$ cat src/rtl/trap_controller.sv
// Privilege/exception sequencer: owns Mode, redirects fetch to the trap vector and back on eret.
// Latency: event sampled at edge N -> trap_jump/flush/trap_PC visible during cycle N+1 (registered).
// Backpressure: stall=1 freezes event sampling in USER/KERNEL; ENTER/EXIT always complete in one cycle.
module trap_controller #(
  parameter logic [15:0] VECTOR       = 16'h0010,
  parameter logic [15:0] RESERVE_AREA = 16'h0100
) (
  input  logic        clk,
  input  logic        rst,
  input  logic        Illegal_PC,
  input  logic        Illegal_Memory,
  input  logic [15:0] pc_fault_PC,
  input  logic [15:0] mem_fault_PC,
  input  logic        sys_call,
  input  logic        eret,
  input  logic        stall,
  input  logic        epc_we,
  input  logic [15:0] epc_wdata,
  output logic        Mode,
  output logic        trap_jump,
  output logic [15:0] trap_PC,
  output logic        flush,
  output logic [15:0] EPC,
  output logic [1:0]  cause,
  output logic [15:0] trap_count
);

  typedef enum logic [1:0] {
    ST_USER   = 2'd0,
    ST_ENTER  = 2'd1,
    ST_KERNEL = 2'd2,
    ST_EXIT   = 2'd3
  } state_t;

  localparam logic [1:0] CAUSE_PRIV    = 2'b00;
  localparam logic [1:0] CAUSE_ILL_PC  = 2'b01;
  localparam logic [1:0] CAUSE_ILL_MEM = 2'b10;
  localparam logic [1:0] CAUSE_SYSCALL = 2'b11;

  state_t state;

  // Single FSM; every output is registered so the strobe cycle is the state cycle itself.
  always_ff @(posedge clk) begin
    if (rst) begin
      state      <= ST_KERNEL;
      Mode       <= 1'b1;
      trap_jump  <= 1'b0;
      flush      <= 1'b0;
      trap_PC    <= 16'h0000;
      EPC        <= 16'h0000;
      cause      <= CAUSE_PRIV;
      trap_count <= 16'h0000;
    end else begin
      // Strobes default low; they are raised only on the edge entering ENTER/EXIT.
      trap_jump <= 1'b0;
      flush     <= 1'b0;
      case (state)
        ST_USER: begin
          if (!stall && (Illegal_Memory || Illegal_PC || sys_call || eret)) begin
            // Memory-stage fault belongs to the older instruction, so it wins.
            if (Illegal_Memory) begin
              EPC   <= mem_fault_PC;
              cause <= CAUSE_ILL_MEM;
            end else if (Illegal_PC) begin
              EPC   <= pc_fault_PC;
              cause <= CAUSE_ILL_PC;
            end else if (sys_call) begin
              // Resume after the syscall; 16-bit wrap is intended.
              EPC   <= pc_fault_PC + 16'd1;
              cause <= CAUSE_SYSCALL;
            end else begin
              EPC   <= pc_fault_PC;
              cause <= CAUSE_PRIV;
            end
            state      <= ST_ENTER;
            Mode       <= 1'b1;
            trap_jump  <= 1'b1;
            flush      <= 1'b1;
            trap_PC    <= VECTOR;
            trap_count <= trap_count + 16'd1;
          end
        end

        ST_ENTER: begin
          state <= ST_KERNEL;
        end

        ST_KERNEL: begin
          if (!stall) begin
            if (epc_we) begin
              EPC <= epc_wdata;
            end
            // Return target is judged on the EPC held before any same-cycle write;
            // a target inside the reserved area is refused so user code never runs there.
            if (eret && (EPC >= RESERVE_AREA)) begin
              state     <= ST_EXIT;
              trap_jump <= 1'b1;
              flush     <= 1'b1;
              trap_PC   <= EPC;
            end
          end
        end

        ST_EXIT: begin
          state <= ST_USER;
          Mode  <= 1'b0;
        end

        default: begin
          state <= ST_KERNEL;
          Mode  <= 1'b1;
        end
      endcase
    end
  end

endmodule

$ cat config.mk
export PLATFORM = asap7
export DESIGN_NAME = trap_controller
export DESIGN_NICKNAME = d
export VERILOG_FILES = /design/src/rtl/trap_controller.sv
export SDC_FILE = /design/constraint.sdc
export NUM_CORES = 1
export LEC_CHECK = 0
export BUFFER_PORTS_ARGS = -buffer_cell BUFx2_ASAP7_75t_R
export CAP_MARGIN = 20
export CORE_MARGIN = 1.2
export CORE_UTILIZATION = 57
export CORNER = TC
export DETAILED_ROUTE_END_ITERATION = 6
export PLACE_DENSITY = 0.87
export SLEW_MARGIN = 15
export SYNTH_ARGS = -nofsm -noshare
export SYNTH_HDL_FRONTEND = slang
export SYNTH_SLANG_ARGS = --single-unit
$ cat constraint.sdc
# times in ps, capacitances in fF
create_clock -name clk -period 389 [get_ports clk]
set_input_delay 19.45 -clock clk [delete_from_list [all_inputs] [get_ports clk]]
set_output_delay 19.45 -clock clk [all_outputs]
set_load 10 [all_outputs]
==> out/results.ini, run 1 <==
[outcome]
outcome = finished clean

[worst_setup_path]
cp-start-kind = register
startpoint = state[0]
crit_end = trap_PC[12]
arrival_ps = 377
worstSetupPathType = reg -> reg
crit_path_end_kind = register
rr_worst_depth = 5
required_ps = 433
reg2reg_from = state[0]
critPathMaxFanout = 15
rr_endpoint = trap_PC[12]
r2r_slack_ps = 55

[sta]
worst_slew_pin_slew_ps = 191.9
rsz0062_at_grt = no
setup_viol = 0
min_period_ps = 333.5
hold_viol = 0
hold_slack_ps = 3.092
drv_slew = 0
timing.slew.headroom = 0.4004
max_freq_ghz = 2.998
skew_ps = 7.420
tns_ps = 0
fin_ws_ps = 55.49
fin_crit_sh = 0.8573

[clock_network]
path_clk_slew_ps = 50
clock_path_buffers = 2
cts_made_buffers = 5
clockRootBuffer = BUFx2
htreeDepth = 2
clock_latency_ps = 61
cts_setup_buffers = 0
clkSinkCount = 54
cts_tree = done

[placement]
gp_congestion = 0.5593
port_buffers = 108
hpwlAfterDp_um = 828.7
pre_cts_ws_ps = 71.27

[pwr]
p_seq_frac = 0.429
p_sw_mw = 0.1471
p_per_area_mw_per_mm2 = 7763
leakage_nw = 49.48
p_clk_frac = 0.275
p_sw_frac = 0.3357
comb_power_share = 0.296
p_int_mw = 0.2911
irDropWorstVdd_v = 0.002324

[floorplanning]
dieWidth_um = 11.42
initial_utilization = 0.5983
fp.dieArea_um2 = 130.3
core-area_um2 = 77.45
io_pins = 109
die-height_um = 11.42
rows = 32

[drt]
drt_wl_total_mm = 1.057
ant_nets = 0
routedWlPerCell_um = 1.925
drc = 0
first_pass_iters = 3
post_drt_via_cell_ratio = 7.033
vias = 3861
drtIter0Drc = 87

[synth]
yosys_warnings = 1
synthTopCellsByArea = DFFHQNx1, INVx1, NAND2x1
yosysTopAreaCellShare = 0.3398
ys_types = 38
syn_area_per_cell_um2 = 0.1252
ys_ff_latch = 54
synth_cells = 370
synth_nets = 426
syn-cell-area_um2 = 46.34
yosysTopAreaCell = DFFHQNx1
ys_seq_area_frac = 0.3398

[global_routing]
grt_overflow_total = 0
grt_pass1_wl_mm = 1.671
globalRouteTotalUtil = 0.09544
grt_max_degree = 29
first_global_vias = 3548

[cells_and_area]
fin_nets = 540
area_growth_pct = 21.84
n_antenna_cell = 0
drive_above_1_share = 0.4206
num-fill-cells = 420

[min_path]
worstHoldPathCells = 3
min-delay-path-class = in -> reg

[run]
maxCapViolations = 0

[worst min-delay path by stage]
stage,start,end,slack [ps]
final,epc_wdata[3],EPC[3],3
after global routing,epc_wdata[6],EPC[6],0.3
after CTS,pc_fault_PC[10],EPC[10],0.4
after detailed placement,trap_PC[9],trap_PC[9],53
after global placement,epc_wdata[13],EPC[13],52
after floorplan,rst,trap_count[6],29
[power by group through the flow]
stage	sequential, mW	combinational, mW	clock [mW]
detailed placement	0.196	0.125	0
floorplan	0.194	0.105	0
finish	0.188	0.130	0.120
global placement	0.195	0.124	0
global route	0.189	0.135	0.125
CTS	0.188	0.129	0.121
[repair_timing]
item / CTS / global route
hold endpoints to repair: 8 / 5
gates resized for setup: 0 / 0
hold buffers: 12 / 6
[logic make-up after synthesis]
logic type | Yosys count | synth area share
xor+xnor | 9 | 0.03147
compound gates | 96 | 0.2596
buf+inv | 91 | 0.1174
flops | 54 | 0.3398
simple gates | 120 | 0.2517
[cell usage in the layout (no fill, tap or decap), types with 4 or more instances in the layout]
cell,n
OR2x2,7
NAND2x1,25
XNOR2x2,5
INVx1,71
AOI21x1,9
BUFx2,131
AND2x2,10
AND3x1,24
OR3x1,17
OAI22x1,15
AO221x1,4
OR5x1,4
OR4x1,7
OA211x2,18
AND4x1,12
OA21x2,17
AOI221x1,5
AO21x1,16
DFFHQNx1,54
OAI21x1,4
[flip-flops by register name (all words and copies together), names as in the netlist]
name and flops:
EPC 16, Mode 1, trap_count 16, flush 1, cause 2, trap_PC 16, state 2
[synth_stat cells (all sizes together)]
cell	n
OR2	7
AOI211	3
DFFHQN	54
OR5	4
AND3	25
AO32	1
OA211	18
NAND2	25
XNOR2	5
AOI21	9
BUF	20
AND2	11
NAND3	2
AND4	13
AO221	4
OAI21	4
OA21	17
OR3	17
AOI221	5
OAI22	15
INV	71
AND5	5
AO21	16
OR4	8
AO31	3
NOR2	3
AOI22	1
XOR2	4
[critical path, stage by stage (launching register included)]
cell	delay, ps
DFFHQNx1	81
AND2x2	32
AND3x2	50
AOI21x1	31
OR3x1	89
OAI22x1	31
[stage by stage]
stage               std cells  total power [mW]  cell area [um2]    util
global route              549            0.4485            56.45  0.7289
global placement          523            0.3197            53.83  0.6950
CTS                       543            0.4370            56.02  0.7233
detailed placement        523            0.3211            53.83  0.6950
floorplan                 370            0.2993            46.34       -
finish                    549            0.4383            56.45  0.7289
[metal layers]
metal	wire, um	global-route usage	share of wire
M4	100	0.02959	0.095
M3	487	0.1783	0.46
M7	0	0	0
M2	390	0.2116	0.37
M6	0	0	0
M5	78	0.04787	0.074
[cell type report]
cell class | instances | area [um2] | area share
Sequential cell | 54 | 15.75 | 0.2789
Clock buffer | 7 | 1.239 | 0.02195
Tap cell | 64 | 1.866 | 0.03306
Inverter | 71 | 3.106 | 0.05501
Multi-Input combinational cell | 225 | 25.15 | 0.4455
Clock inverter | 1 | 0.07290 | 0.001291
Timing Repair Buffer | 127 | 9.273 | 0.1643
(Power assumes the default switching activity.)
==> inputs of run 2 (changes only) <==
--- a/config.mk
+++ b/config.mk
@@ -8,11 +8,11 @@
 export BUFFER_PORTS_ARGS = -buffer_cell BUFx2_ASAP7_75t_R
 export CAP_MARGIN = 20
 export CORE_MARGIN = 1.2
-export CORE_UTILIZATION = 57
+export CORE_UTILIZATION = 53
 export CORNER = TC
 export DETAILED_ROUTE_END_ITERATION = 6
-export PLACE_DENSITY = 0.87
-export SLEW_MARGIN = 15
+export PLACE_DENSITY = 0.82
+export SLEW_MARGIN = 20
 export SYNTH_ARGS = -nofsm -noshare
 export SYNTH_HDL_FRONTEND = slang
 export SYNTH_SLANG_ARGS = --single-unit
==> constraint.sdc (replaced) <==
# times in ps, capacitances in fF
create_clock -name clk -period 335 [get_ports clk]
set_input_delay 16.75 -clock clk [delete_from_list [all_inputs] [get_ports clk]]
set_output_delay 16.75 -clock clk [all_outputs]
set_load 10 [all_outputs]
==> run 2 against run 1 <==
Compared with the run above: non-clock buffer count rose by 6; via count rose by 0.83%; clock skew fell by 1.3 ps; worst setup slack got worse by 14 ps; clock power rose by 16%.
==> out/results.ini, run 2 (same netlist as run 1, synthesis figures left out) <==
[worst_setup_path]
path_cells = INVx1 > NAND2x1 > AND3x1 > AOI211x1 > BUFx2 > AOI221x1 > BUFx2
worst-path-buf-inv = 3
reg2reg_from = state[1]
required_ps = 384
cp-start-kind = register
cp_top_family = simple AND/OR/NAND/NOR gates
arrival_ps = 342
worstSetupPathType = reg -> reg
critPathMaxFanout = 19
slowest_stage = DFFHQNx1
critPathMostFrequentCell = BUFx2
startpoint = state[1]
max_stage_delay_ps = 74
crit_path_end_kind = register

[global_routing]
grt_max_degree = 29
first_global_vias = 3643
grt_pass1_wl_mm = 1.667
globalRouteTotalUtil = 0.09151
grt_overflow_total = 0

[sta]
setup_viol = 0
hold_slack_ps = 2.338
drv_slew = 0
fin_crit_sh = 0.8749
timing.slew.headroom = 0.4776
hold_viol = 0
rsz0062_at_grt = no
worst_slew_pin_slew_ps = 167.2
tns_ps = 0
min_period_ps = 293.1
skew_ps = 6.094
max_freq_ghz = 3.412

[pwr]
leakage_nw = 50.29
power_mw = 0.5101
p_per_area_mw_per_mm2 = 8939
irDropWorstVdd_v = 0.003734

[cells_and_area]
top_regs = EPC (16), trap_PC (16), trap_count (16)
final_cell_mix = BUFx2, INVx1, DFFHQNx1
multi_input_area_um2 = 25.15
n_antenna_cell = 0
drive_above_1_share = 0.4277
area_growth_pct = 23.16
final-seq-area_um2 = 15.75
num-fill-cells = 456
final_core_util = 0.6693
fin_nets = 546
layout_commonest_cell = BUFx2

[drt]
ant_nets = 0
routedWlPerCell_um = 1.919
drc = 0
drt_wl_total_mm = 1.073
drtIter0Drc = 115
post_drt_via_cell_ratio = 6.964
vias = 3893
first_pass_iters = 2

[outcome]
outcome = finished clean

[clock_network]
path_clk_slew_ps = 50
htreeDepth = 2
clkSinkCount = 54
cts_setup_buffers = 0
clock_latency_ps = 59
cts_made_buffers = 5
clock_path_buffers = 2
cts_tree = done
clockRootBuffer = BUFx2

[floorplanning]
initial_utilization = 0.5434
rows = 34
core-area_um2 = 85.26
dieWidth_um = 11.75
die-height_um = 11.75
fp.dieArea_um2 = 138.1
io_pins = 109

[placement]
gp_congestion = 0.5662
hpwlAfterDp_um = 832.3
port_buffers = 108

[min_path]
min-delay-path-class = in -> reg
min_from = epc_wdata[6]

[run]
maxCapViolations = 0

==> run 2: cell count changes in the layout (fill, tap and decap cells not counted), sizes merged <==
cell / change
BUF: +6
==> run 2: per-stage QoR <==
| stage | std cells | setup slack, ps | cell area [um2] |
|---|---|---|---|
| floorplan | 370 | 74.01 | 46.34 |
| global placement | 531 | 68.16 | 54.30 |
| detailed placement | 531 | 61.22 | 54.30 |
| CTS | 554 | 45.73 | 56.70 |
| global route | 559 | 29.27 | 57.07 |
| finish | 559 | 41.92 | 57.07 |
==> run 2: tightest hold or removal path: stages <==
cell and delay, ps:
BUFx2 16, AO21x1 20, OA211x2 30
==> run 2: routing by layer <==
metal | part of all wire | routed length [um] | GRT usage | vias up
M1 | - | - | - | 1525
M4 | 0.10 | 112 | 0.02531 | 73
M7 | 0 | 0 | 0 | -
M3 | 0.45 | 482 | 0.1726 | 283
M2 | 0.36 | 387 | 0.2031 | 2012
M5 | 0.084 | 90 | 0.04839 | 0
M6 | 0 | 0 | 0 | 0
==> run 2: cell type report <==
cell class	instances	area share
Inverter	71	0.05442
Multi-Input combinational cell	225	0.4407
Clock inverter	1	0.001277
Timing Repair Buffer	133	0.1712
Tap cell	68	0.03475
Sequential cell	54	0.2759
Clock buffer	7	0.02172
==> run 2: power breakdown <==
group	internal, mW	switching, mW	total, mW	leakage, nW
clock network	0.0757	0.0628	0.139	1.85
registers	0.206	0.0120	0.218	11.9
logic	0.0574	0.0957	0.153	36.5
total	0.340	0.171	0.510	50.3
==> run 2: path summary, 6_finish.rpt <==
kind         cells after the start          to  slack, ps
min reg2reg                      1  trap_PC[0]         52
max                              7     EPC[15]         42
min                              3      EPC[6]          2
max reg2reg                      7     EPC[15]         42
==> run 2: what timing repair did <==
item	4_1_cts	5_1_grt
hold buffers	15	5
endpoints found under the hold margin	9	5
gates resized for setup	0	0
endpoints found under the setup margin	0	0
==> inputs of run 3 (changes only) <==
--- a/config.mk
+++ b/config.mk
@@ -8,10 +8,10 @@
 export BUFFER_PORTS_ARGS = -buffer_cell BUFx2_ASAP7_75t_R
 export CAP_MARGIN = 20
 export CORE_MARGIN = 1.2
-export CORE_UTILIZATION = 53
+export CORE_UTILIZATION = 57
 export CORNER = TC
 export DETAILED_ROUTE_END_ITERATION = 6
-export PLACE_DENSITY = 0.82
+export PLACE_DENSITY = 0.87
 export SLEW_MARGIN = 20
 export SYNTH_ARGS = -nofsm -noshare
 export SYNTH_HDL_FRONTEND = slang
==> constraint.sdc (replaced) <==
# times in ps, capacitances in fF
create_clock -name clk -period 350 [get_ports clk]
set_input_delay 17.5 -clock clk [delete_from_list [all_inputs] [get_ports clk]]
set_output_delay 17.5 -clock clk [all_outputs]
set_load 10 [all_outputs]
==> run 3 against run 2 <==
Compared with the run above: clock power shrank 21%; highest routed layer unchanged; cell count decreased by 0.89%; design area decreased by 0.89%; critical path type unchanged.
==> out/results.ini, run 3 (same netlist as run 1, synthesis figures left out) <==
[sta]
hold_viol = 0
setup_viol = 0
min_period_ps = 311.5
max_freq_ghz = 3.210
fin_crit_sh = 0.8900
fin_ws_ps = 38.50
hold_slack_ps = 2.992
timing.slew.headroom = 0.4647
rsz0062_at_grt = no
tns_ps = 0
worst_slew_pin_slew_ps = 171.3
drv_slew = 0
skew_ps = 6.866

[drt]
drc = 0
ant_nets = 0
drtIter0Drc = 109
drt_wl_total_mm = 1.035
vias = 3862
first_pass_iters = 4
post_drt_via_cell_ratio = 6.971
routedWlPerCell_um = 1.868

[floorplanning]
rows = 32
dieWidth_um = 11.42
core-area_um2 = 77.45
fp.dieArea_um2 = 130.3
initial_utilization = 0.5983
io_pins = 109
die-height_um = 11.42

[global_routing]
m2_usage = 0.2015
grt_overflow_total = 0
grt_util_m3 = 0.1755
globalRouteTotalUtil = 0.09299
grt_max_degree = 29
busiest_layer = M2
grt_pass1_wl_mm = 1.650
first_global_vias = 3585
grt_use_m4 = 0.03317

[worst_setup_path]
worstSetupPathType = reg -> reg
r2r_slack_ps = 38
rr_worst_depth = 6
cp-start-kind = register
critPathMaxFanout = 28
arrival_ps = 355
reg2reg_from = state[0]
required_ps = 394
crit_path_end_kind = register
rr_endpoint = EPC[15]

[clock_network]
cts_tree = done
htreeDepth = 2
clockRootBuffer = BUFx2
cts_setup_buffers = 0
clkSinkCount = 54
clock_latency_ps = 61
path_clk_slew_ps = 52
clock_path_buffers = 2
cts_made_buffers = 5

[pwr]
p_sw_frac = 0.3561
leakage_nw = 49.44
p_clk_frac = 0.237
comb_power_share = 0.313
p_per_area_mw_per_mm2 = 8218
irDropWorstVdd_v = 0.003683
p_int_mw = 0.2992
p_sw_mw = 0.1655
p_seq_frac = 0.450

[min_path]
worstHoldPathCells = 3
min_from = rst
min-delay-path-class = in -> reg
min_to = flush

[cells_and_area]
multi_input_area_um2 = 25.15
final_core_util = 0.7302
num-fill-cells = 435
layout_commonest_cell = BUFx2
top_regs = EPC (16), trap_PC (16), trap_count (16)
fin_nets = 545
drive_above_1_share = 0.4265
n_antenna_cell = 0
area_growth_pct = 22.06
final-seq-area_um2 = 15.75
final_cell_mix = BUFx2, INVx1, DFFHQNx1

[placement]
hpwlAfterDp_um = 822.9
pre_cts_ws_ps = 60.77
port_buffers = 108
gp_congestion = 0.5694

[run]
maxCapViolations = 0

[outcome]
outcome = finished clean

## run 3: cell count changes in the layout (fill, tap and decap cells not counted), sizes merged
| cell | delta |
|---|---|
| BUF | -2 |
| INV | +1 |
## run 3: worst max path at each step
stage | startpoint | to | slack, ps | cells after the start
after floorplan | state[0] | trap_PC[10] | 89 | 7
after global routing | state[0] | EPC[15] | 29 | 6
after global placement | state[0] | trap_PC[13] | 66 | 5
final | state[0] | EPC[15] | 38 | 6
after detailed placement | state[0] | trap_PC[9] | 61 | 5
after CTS | state[0] | EPC[15] | 42 | 6
## run 3: critical path, cell delays in order, from the launching register on
cell and delay (ps):
DFFHQNx1 80, AND2x2 37, NAND3x1 53, AND2x4 57, AOI211x1 21, BUFx2 26
AOI221x1 15
## run 3: power by group through the flow
| stage | registers, mW | logic (mW) | clock network, mW |
|---|---|---|---|
| after global routing | 0.210 | 0.151 | 0.116 |
| after detailed placement | 0.217 | 0.140 | 0 |
| final | 0.209 | 0.145 | 0.110 |
| after global placement | 0.217 | 0.138 | 0 |
| after CTS | 0.209 | 0.144 | 0.111 |
| after floorplan | 0.216 | 0.117 | 0 |
## run 3: cell type report
class | count | area share
well taps | 64 | 0.03300
flip-flops and latches | 54 | 0.2784
multi-input cells | 225 | 0.4447
clock buffers | 6 | 0.01418
repair buffers | 132 | 0.1709
clock inverters | 2 | 0.003867
inverters | 71 | 0.05491
## run 3: per-layer routing
layer / routed length (um) / share of wire
M7: 0 / 0
M6: 0 / 0
M5: 71 / 0.069
M4: 125 / 0.12
M3: 471 / 0.46
M2: 366 / 0.35
## run 3: metrics by stage
stage / power [mW] / cells / cell area [um2]
floorplan: 0.3326 / 370 / 46.34
global placement: 0.3559 / 525 / 54.00
detailed placement: 0.3573 / 525 / 54.00
CTS: 0.4638 / 550 / 56.26
global route: 0.4761 / 554 / 56.56
finish: 0.4648 / 554 / 56.56
## run 3: repair_timing
item	in CTS	in global routing
resized for setup	0	0
hold buffers	17	4
endpoints found under the setup margin	0	0
hold endpoints to repair	12	4
